**src/rtl/bcd_xs3_pkg.sv**
```systemverilog
// Shared definitions for the BCD-to-excess-3 sequencing controller.
//   DIGIT_W    : width of one BCD / excess-3 digit
//   XS3_OFFSET : excess-3 bias added to each digit
//   BCD_MAX    : largest legal BCD digit
//   state_t    : controller state encoding
package bcd_xs3_pkg;

  localparam int unsigned DIGIT_W    = 4;
  localparam logic [3:0]  XS3_OFFSET = 4'd3;
  localparam logic [3:0]  BCD_MAX    = 4'd9;

  typedef enum logic [1:0] {
    IDLE = 2'b00,
    CONV = 2'b01,
    DONE = 2'b10
  } state_t;

endpackage

```
**src/rtl/xs3_digit_conv.sv**
```systemverilog
// Combinational single-digit BCD to excess-3 converter.
//   bcd : input digit (any 4-bit code)
//   xs3 : bcd + 3, wrapping mod 16 for codes 13..15
module xs3_digit_conv
  import bcd_xs3_pkg::*;
(
  input  logic [DIGIT_W-1:0] bcd,
  output logic [DIGIT_W-1:0] xs3
);

  assign xs3 = bcd + XS3_OFFSET;

endmodule

```
**src/rtl/bcd_xs3_seq_ctrl.sv**
```systemverilog
// Sequencing controller: accepts a packed NDIGITS-digit BCD word, converts it
// one digit per cycle (LSD first) through a single shared xs3_digit_conv, and
// returns the packed excess-3 word over a valid/ready handshake.
// Optional macro BCD_XS3_ERRCHK_EN adds out_err_mask (per-digit code > 9 flag).
//   clk, rst_n            : clock, asynchronous active-low reset
//   in_valid/in_ready     : input handshake, in_bcd packed BCD (digit 0 = [3:0])
//   out_valid/out_ready   : output handshake, out_xs3 packed excess-3 result
//   busy                  : high while converting or holding a result
//   out_err_mask          : per-digit invalid-BCD flags (BCD_XS3_ERRCHK_EN only)
module bcd_xs3_seq_ctrl
  import bcd_xs3_pkg::*;
#(
  parameter int unsigned NDIGITS = 4
) (
  input  logic                   clk,
  input  logic                   rst_n,
  input  logic                   in_valid,
  output logic                   in_ready,
  input  logic [4*NDIGITS-1:0]   in_bcd,
  output logic                   out_valid,
  input  logic                   out_ready,
  output logic [4*NDIGITS-1:0]   out_xs3,
  output logic                   busy
`ifdef BCD_XS3_ERRCHK_EN
  ,
  output logic [NDIGITS-1:0]     out_err_mask
`endif
);

  // Index width is kept at least 1 so NDIGITS=1 still has a legal counter.
  localparam int unsigned IDX_W = (NDIGITS > 1) ? $clog2(NDIGITS) : 1;

  state_t                 state_q, state_d;
  logic [IDX_W-1:0]       idx_q;
  logic [4*NDIGITS-1:0]   word_q;
  logic [4*NDIGITS-1:0]   result_q;
  logic [DIGIT_W-1:0]     digit_in;
  logic [DIGIT_W-1:0]     digit_xs3;
  logic                   accept;
  logic                   last_digit;

  assign accept     = in_valid && in_ready;
  assign last_digit = (idx_q == IDX_W'(NDIGITS - 1));

  // Select the digit currently being converted.
  always_comb begin
    digit_in = '0;
    for (int unsigned i = 0; i < NDIGITS; i++) begin
      if (idx_q == IDX_W'(i)) digit_in = word_q[i*DIGIT_W +: DIGIT_W];
    end
  end

  xs3_digit_conv u_conv (
    .bcd (digit_in),
    .xs3 (digit_xs3)
  );

  always_ff @(posedge clk or negedge rst_n) begin
    if (!rst_n) state_q <= IDLE;
    else        state_q <= state_d;
  end

  always_comb begin
    state_d   = state_q;
    in_ready  = 1'b0;
    out_valid = 1'b0;
    busy      = 1'b0;
    unique case (state_q)
      IDLE: begin
        in_ready = 1'b1;
        if (in_valid) state_d = CONV;
      end
      CONV: begin
        busy = 1'b1;
        if (last_digit) state_d = DONE;
      end
      DONE: begin
        busy      = 1'b1;
        out_valid = 1'b1;
        if (out_ready) state_d = IDLE;
      end
      default: state_d = IDLE;
    endcase
  end

  always_ff @(posedge clk or negedge rst_n) begin
    if (!rst_n) begin
      idx_q    <= '0;
      word_q   <= '0;
      result_q <= '0;
    end else if (accept) begin
      idx_q    <= '0;
      word_q   <= in_bcd;
      result_q <= '0;
    end else if (state_q == CONV) begin
      for (int unsigned i = 0; i < NDIGITS; i++) begin
        if (idx_q == IDX_W'(i)) result_q[i*DIGIT_W +: DIGIT_W] <= digit_xs3;
      end
      if (!last_digit) idx_q <= idx_q + 1'b1;
    end
  end

  assign out_xs3 = result_q;

`ifdef BCD_XS3_ERRCHK_EN
  logic [NDIGITS-1:0] err_q;

  always_ff @(posedge clk or negedge rst_n) begin
    if (!rst_n) begin
      err_q <= '0;
    end else if (accept) begin
      err_q <= '0;
    end else if (state_q == CONV) begin
      for (int unsigned i = 0; i < NDIGITS; i++) begin
        if (idx_q == IDX_W'(i)) err_q[i] <= (digit_in > BCD_MAX);
      end
    end
  end

  assign out_err_mask = err_q;
`endif

endmodule

```
**config.mk**
```make
export PLATFORM = ihp-sg13g2
export DESIGN_NAME = bcd_xs3_seq_ctrl
export DESIGN_NICKNAME = d
export VERILOG_FILES = /design/src/rtl/bcd_xs3_pkg.sv /design/src/rtl/xs3_digit_conv.sv /design/src/rtl/bcd_xs3_seq_ctrl.sv
export SDC_FILE = /design/constraint.sdc
export NUM_CORES = 1
export LEC_CHECK = 0
export ABC_AREA = 1
export CORE_UTILIZATION = 46
export CTS_CLUSTER_SIZE = 6
export DETAILED_ROUTE_END_ITERATION = 8
export DONT_BUFFER_PORTS = 1
export PLACE_DENSITY_LB_ADDON = 0.12
export SYNTH_ARGS = -nofsm -noshare
export SYNTH_HDL_FRONTEND = slang
export SYNTH_SLANG_ARGS = --single-unit
```
**constraint.sdc**
```tcl
create_clock -name clk -period 1.5 [get_ports clk]
set_input_delay 0.3 -clock clk [delete_from_list [all_inputs] [get_ports clk]]
set_output_delay 0.3 -clock clk [all_outputs]
set_load 0.02 [all_outputs]
```
==> results of run 1 <==
placed cells by master, fill, tap and decap left out:
cell type	count
nand2_1	22
a21oi_1	6
nand3_1	10
inv_4	2
or2_1	1
nand2b_1	2
o21ai_1	9
inv_2	2
a221oi_1	1
nand2_2	6
buf_1	4
nand2b_2	1
a21oi_2	3
inv_1	15
a22oi_1	1
nor2b_1	2
a21o_1	1
nor2_1	5
nand4_1	4
nor3_1	2
buf_4	9
dfrbpq_1	36
xnor2_1	1
nor2_2	7
mux2_1	18
cell type report:
cell class | count | area [sq um] | area share, %
clock inverters | 4 | 21.8 | 0.691
flip-flops and latches | 36 | 1760 | 56.0
multi-input cells | 102 | 1110 | 35.2
clock buffers | 9 | 131 | 4.15
inverters | 15 | 96.2 | 3.05
repair buffers | 4 | 29.0 | 0.922
synthesized netlist by cell type, types with 3 or more instances:
cell / number
dfrbpq_1: 36
nand2_1: 22
mux2_1: 18
inv_1: 11
nand3_1: 10
o21ai_1: 9
nor2_2: 7
a21oi_1: 6
nand2_2: 6
nor2_1: 5
nand4_1: 4
a21oi_2: 3
final timing paths:
| path | startpoint | endpoint | cells after the start |
|---|---|---|---|
| max in group asynchronous | rst_n | word_q[14] | 0 |
| max reg2reg | state_q[1] | out_xs3[3] | 6 |
| max | state_q[1] | out_xs3[3] | 6 |
| min reg2reg | word_q[10] | word_q[10] | 2 |
| min in group clk | in_bcd[15] | word_q[15] | 2 |
| min | rst_n | out_xs3[1] | 0 |
state kept, by name, indices dropped and copies added, names as in the netlist:
signal	count
out_xs3	16
word_q	16
idx_q	2
state_q	2
metal layers:
layer   up-vias  track usage, %
Metal4        0               0
Metal3        6            9.90
Metal5        -               0
Metal1      584               -
Metal2      464            12.9
through the flow:
| stage | std cells | util (%) | area (sq um) |
|---|---|---|---|
| 3_3_place_gp | 157 | 49.5 | 3000 |
| 5_1_grt | 170 | 52.0 | 3150 |
| 3_5_place_dp | 157 | 49.5 | 3000 |
| 2_1_floorplan | 155 | - | 2990 |
| 6_report | 170 | 52.0 | 3150 |
| 4_1_cts | 170 | 52.0 | 3150 |
worst max-delay path, stage by stage (launching register included):
cell	delay, ns
dfrbpq_1	0.21
nor2_2	0.17
nand2_2	0.18
buf_1	0.17
nand2_1	0.15
nand4_1	0.16
nand2_1	0.05
kinds of logic (layout without fill, tap and decap cells):
logic type | count (synthesis) | after routing | share of synthesized area [%]
DFF | 36 | 36 | 59.1
buffers and inverters | 17 | 32 | 3.83
muxes | 18 | 18 | 10.9
xor gates and xnor gates | 1 | 1 | 0.486
AOI/OAI and AO/OA | 21 | 21 | 7.29
and+or+nand+nor | 62 | 62 | 18.4
==> out/qor.txt, run 1 <==
status: finished, final reports clean
pins over their fanout limit: 0
antenna violations before repair: 0
Mapped Cells: 155
fraction of layout cells with a size suffix above 1: 17.6%
post-CTS repair timing setup buffer count: 0
Hold Crit Class: in2async
Antenna Cells: 0
DRT Wirelength: 4910 microns
Metal2 WL: 2350 microns
wire per inst: 28.9 microns
antenna viol nets, final: 0
Yosys top cell by area: dfrbpq_1
die boundary height: 116 microns
WP data arrival: 1.30 ns
Fin Hold WS: 0.173 ns
Max FO, Critical Path: 6
pin count of the biggest net entering global routing: 37
GP Congestion: 0.483
Avg Inst Size Synth: 19.3 sq um
Synth Flop Type: dfrbpq_1
Fillers: 343
sequential-to-total area share from yosys stat: 59.1%
clock tree buffer depth: 2
CTS-repair resized insts: 0
RSZ-0062 raised after global routing: false
n_taps: 0
Yosys Warn Count: 1
DRC viols: 0
minimum clock period: 1.20 ns
Area growth, synth to finish: 5.47%
DP HPWL: 3750 microns
Tightest Pin Transition: 0.267 ns
via count: 1054
Iteration-0 DRC Markers: 55
Skew-Pair Late Insertion Delay: 0.22 ns
final worst setup slack: 0.303 ns
vias in the first global route: 1172
Nets: 188
clock slew at reported path FFs: 0.04 ns
Setup Skew: 0.00244 ns
post-route clock period utilization: 79.8%
Worst EP required: 1.61 ns
Die Footprint: 0.0134 sq mm
Crit Path Category: reg2reg
DR WL Metal4: 63 microns
total track usage: 5.61%
first-pass GRT wire length: 7900 microns
startpoint types: flop
#FFs+latches synth: 36
DR WL Metal3: 2500 microns
TritonRoute pass-1 iters: 4
Hold Vio Cnt, Final: 0
Placeable Area: 0.00606 sq mm
H-tree depth: 3
top cell type's share of synthesized area: 59.1%
DR top layer: Metal4
max-slew violations: 0
total CTS buffers: 9
DP Worst Slack: 0.302 ns
Reg2Reg Setup Slack: 0.30 ns
maxcap violations: 0
# rows: 20
Synth area leaders: dfrbpq_1 (59%), mux2_1 (11%), nand2_1 (5.3%), nand3_1 (3.0%), o21ai_1 (2.7%)
Mapped Nets: 175
relative slew slack: 89.3%
Clock Sinks: 36
synthesized area: 0.00299 sq mm
cts-stage hold buffer count: 0
Initial Utilization: 49.3%
IO Count: 39
Die W: 116 microns
Unique masters post-synth: 24
Crit. End Element: flop
Max Freq: 836 MHz
IO Port Bufs: 0
CTS tree: done
vias per inst: 6.20
setup TNS: 0 ns
total congestion overflow: 0
Setup-failing EPs final: 0
CTS root buf: buf_4
Power of run 1 is not shown: default switching activity piles up to over one toggle a cycle in this logic, so the estimate is an artifact.
==> run 2, diff against run 1 <==
- clock period: 1.5 -> 1 ns (I/O delays scaled with it)
==> out/qor.txt, run 2 (synthesis gave the netlist of run 1 again) <==
fraction of layout cells with a size suffix above 1: 27.9%
# rows: 20
total CTS buffers: 9
Setup Skew: 0.00459 ns
IO Port Bufs: 0
via count: 1195
Area growth, synth to finish: 15.2%
DRC viols: 0
Metal3 GRT Util: 10.3%
Setup-failing EPs final: 7
GP Congestion: 0.481
max-slew violations: 0
post-route clock period utilization: 105%
Iteration-0 DRC Markers: 76
Crit Path Category: reg2reg
wire per inst: 27.9 microns
multi-input logic area: 0.00115 sq mm
Fillers: 333
die boundary height: 116 microns
Initial Utilization: 49.3%
first-pass GRT wire length: 8680 microns
IO Count: 39
CTS tree: done
Crit. End Element: flop
WP data arrival: 1.15 ns
vias per inst: 6.07
Max Freq: 954 MHz
DRT Wirelength: 5510 microns
DP HPWL: 4200 microns
antenna viol nets, final: 0
Die Footprint: 0.0134 sq mm
Hold Crit Class: in2async
n_taps: 0
R2R Path Start: idx_q[0]
TritonRoute pass-1 iters: 4
startpoint types: flop
Nets: 215
final worst setup slack: -0.0488 ns
crit path from: idx_q[0]
relative slew slack: 92.6%
minimum clock period: 1.05 ns
Hold Vio Cnt, Final: 0
Clock Sinks: 36
Metal4 Use GR: 0%
Antenna Cells: 0
failing checks: setup timing
Tightest Pin Transition: 0.187 ns
Max FO, Critical Path: 5
GRT busiest layer: Metal2
Placeable Area: 0.00606 sq mm
cts-stage hold buffer count: 0
most frequent cells in the layout: dfrbpq_1 (33), buf_1 (19), mux2_1 (18)
Worst EP required: 1.10 ns
CTS root buf: buf_4
total track usage: 6.02%
RSZ-0062 raised after global routing: true
FF+latch area: 0.00177 sq mm
clock slew at reported path FFs: 0.04 ns
total congestion overflow: 0
most common cell after layout, fill and taps aside: dfrbpq_1
pins over their fanout limit: 0
Die W: 116 microns
maxcap violations: 0
H-tree depth: 3
status: complete, but fails checks
R2R depth: 8
antenna violations before repair: 0
Skew-Pair Late Insertion Delay: 0.22 ns
DP Worst Slack: -0.108 ns
pin count of the biggest net entering global routing: 37
clock tree buffer depth: 2
GR Util Metal2: 14.2%
vias in the first global route: 1273
[run 2: through the flow]
stage	util, %	setup TNS [ns]	instance area, sq um	hold slack (ns)	instances
2_1_floorplan	-	0	2990	0.269	155
3_3_place_gp	52.0	-0.0238	3150	0.287	178
3_5_place_dp	52.0	-0.656	3150	0.301	178
4_1_cts	55.2	-0.0515	3350	0.0737	192
5_1_grt	56.8	-0.885	3440	0.0512	197
6_report	56.8	-0.186	3440	0.0747	197
[run 2: worst paths after layout]
| path | endpoint | slack (ns) |
|---|---|---|
| min in group clk | idx_q[1] | 0.09 |
| min | out_xs3[1] | 0.07 |
| max in group asynchronous | idx_q[0] | 0.89 |
| min reg2reg | word_q[15] | 0.31 |
| max reg2reg | out_xs3[15] | -0.05 |
| max | out_xs3[15] | -0.05 |
[run 2: timing repair]
action | CTS | global route
pin swaps | 10 | 14
resized for setup | 9 | 16
setup buffers | 1 | 5
setup endpoints to repair | 17 | 19
[run 2: final cells by class]
type                            instances  share of cell area [%]
Clock buffer                            9                    3.80
Clock inverter                          4                   0.633
Inverter                               15                    2.85
Multi-Input combinational cell        102                    33.3
Sequential cell                        36                    51.4
Timing Repair Buffer                   31                    8.01
[run 2: layer usage]
metal | routed length (microns) | part of all wire, %
Metal5 | 0 | 0
Metal4 | 66 | 1.2
Metal3 | 2650 | 48
Metal2 | 2790 | 51
[run 2: critical path, cell delays in order (launching register included)]
cell	delay [ns]
dfrbpq_2	0.23
buf_1	0.10
nand2_2	0.09
nor2b_1	0.07
a21oi_1	0.05
nand2_2	0.07
nand3_1	0.17
nand4_1	0.10
nand2_1	0.05
Power of run 2 is left out for the same reason.
==> run 3, diff against run 2 <==
- ABC_AREA: 1 -> default
==> out/qor.txt, run 3 <==
Initial Utilization: 47.1%
Synth top cells by count: dfrbpq_1 (36), mux2_1 (18), nand2_1 (11), o21ai_1 (11)
crit path from: idx_q[1]
# rows: 21
Iteration-0 DRC Markers: 67
RSZ-0062 raised after global routing: true
Setup Skew: 0.00840 ns
H-tree depth: 3
Max IR drop VDD: 8.53 mV
Yosys top cell by area: dfrbpq_1
Max Freq: 919 MHz
Buf+Inv Stages, Crit Path: 1
Worst Setup EP: out_xs3[3]
Fillers: 348
Metal2 WL: 2660 microns
Mapped Cells: 139
Pwr Total: 5.97 mW
Skew-Pair Late Insertion Delay: 0.23 ns
CP max stage delay: 0.24 ns
Synth Flop Type: dfrbpq_1
Hold Crit Class: in2reg
Hold Vio Cnt, Final: 0
startpoint types: flop
Mapped Nets: 159
Antenna Cells: 0
TritonRoute pass-1 iters: 4
Worst EP required: 1.10 ns
status: complete, but fails checks
first-pass GRT wire length: 8090 microns
via count: 1112
DP HPWL: 3930 microns
relative slew slack: 92.6%
CTS tree: done
Pwr Density: 1770 mW/mm^2
Synth area leaders: dfrbpq_1 (59%), mux2_1 (11%), mux4_1 (5.1%), o21ai_1 (3.3%), nand2_1 (2.6%)
most common cell after layout, fill and taps aside: dfrbpq_1
n_taps: 0
DR WL Metal3: 2430 microns
total CTS buffers: 9
Area growth, synth to finish: 11.8%
vias per inst: 6.32
Setup-failing EPs final: 10
Tightest Pin Transition: 0.185 ns
post-route clock period utilization: 109%
Static Leak: 208 nW
total track usage: 5.75%
slowest CP cell: mux4_1
minimum clock period: 1.09 ns
Nets: 194
IO Count: 39
final worst setup slack: -0.0879 ns
most frequent cells in the layout: dfrbpq_1 (33), buf_1 (19), mux2_1 (18)
DRT Wirelength: 5210 microns
Hold Startpoint: in_valid
pin count of the biggest net entering global routing: 37
top-count cell post-synth: dfrbpq_1
Unique masters post-synth: 24
DRC viols: 0
Clock Sinks: 36
Crit Path Category: reg2reg
WP data arrival: 1.19 ns
top cell type's share of synthesized area: 58.5%
Die Footprint: 0.0134 sq mm
cts-stage hold buffer count: 0
clock tree buffer depth: 2
synthesized area: 0.00301 sq mm
Placeable Area: 0.00640 sq mm
failing checks: setup timing
CTS root buf: buf_4
vias in the first global route: 1203
Crit. End Element: flop
Die W: 116 microns
total congestion overflow: 0
maxcap violations: 0
clock slew at reported path FFs: 0.04 ns
die boundary height: 116 microns
max-slew violations: 0
DR WL Metal4: 115 microns
sequential-to-total area share from yosys stat: 58.5%
Max FO, Critical Path: 4
CP Cell Sequence: buf_2, mux4_1, o21ai_1, xor2_1, a22oi_1
fraction of layout cells with a size suffix above 1: 18.8%
crit-path leading delay family: multiplexers
antenna violations before repair: 0
wire per inst: 29.6 microns
R2R depth: 5
RR Endpoint: out_xs3[3]
Avg Inst Size Synth: 21.7 sq um
Fin Hold WS: 0.0541 ns
R2R Path Start: idx_q[1]
fin util: 52.6%
pins over their fanout limit: 0
setup TNS: -0.475 ns
IO Port Bufs: 0
Yosys Warn Count: 1
antenna viol nets, final: 0
Reg2Reg Setup Slack: -0.09 ns
#FFs+latches synth: 36
GP Congestion: 0.503
Crit path depth: 5
run 3: changes by cell type after synthesis, sizes merged, moves of 3 or more:
cell,before,now
a21oi,9,6
mux4,0,4
nand4,4,0
inv,15,6
nor2,12,7
nand3,10,7
buf,2,8
nand2,28,11
run 3: logic make-up after synthesis:
group           count (synthesis)  synth area share, %
compound gates                 23                 7.64
simple gates                   42                 11.9
mux                            22                 15.9
xor+xnor                        2                0.963
flops                          36                 58.5
buf+inv                        14                 5.06
run 3: worst reg2reg max path, stage by stage, from the launching register on:
cell and delay (ns):
dfrbpq_2 0.22, buf_2 0.10, mux4_1 0.24, o21ai_1 0.08
xor2_1 0.23, a22oi_1 0.11
run 3: timing repair:
| action | CTS | global route |
|---|---|---|
| setup buffers | 1 | 7 |
| gates resized for setup | 9 | 6 |
| pin swaps | 1 | 4 |
| setup endpoints to repair | 28 | 20 |
run 3: worst min path at each step:
| stage | depth (start not counted) | end |
|---|---|---|
| 2_1_floorplan | 1 | out_xs3[0] |
| 3_3_place_gp | 1 | state_q[1] |
| 3_5_place_dp | 1 | out_xs3[8] |
| 4_1_cts | 1 | out_xs3[8] |
| 5_1_grt | 1 | out_xs3[8] |
| 6_report | 1 | out_xs3[4] |
run 3: layout make-up:
| cell class | instances | area, sq um | area share, % |
|---|---|---|---|
| multi-input cells | 89 | 1130 | 33.4 |
| flip-flops and latches | 36 | 1770 | 52.5 |
| repair buffers | 32 | 287 | 8.51 |
| clock inverters | 4 | 21.8 | 0.646 |
| clock buffers | 9 | 131 | 3.88 |
| inverters | 6 | 34.5 | 1.02 |
run 3: routing by layer:
layer	share of wire (%)	up-vias	GRT usage, %
Metal3	47	15	9.03
Metal5	0	-	0
Metal4	2.2	0	0
Metal1	-	595	-
Metal2	51	502	14.7
run 3: power by group:
group / switching (mW) / internal [mW] / total (mW)
clock: 0.336 / 0.341 / 0.677
combinational: 0.938 / 1.08 / 2.02
sequential: 0.410 / 2.87 / 3.28
run 3: per-stage QoR:
step / setup slack [ns] / std cells / cell area [sq um]
after global placement: -0.0568 / 156 / 3100
after CTS: -0.0944 / 170 / 3300
after global routing: -0.169 / 176 / 3370
after detailed placement: -0.0938 / 156 / 3100
final: -0.0879 / 176 / 3370
after floorplan: -0.0390 / 139 / 3020
Power figures use the tool's default switching activity.
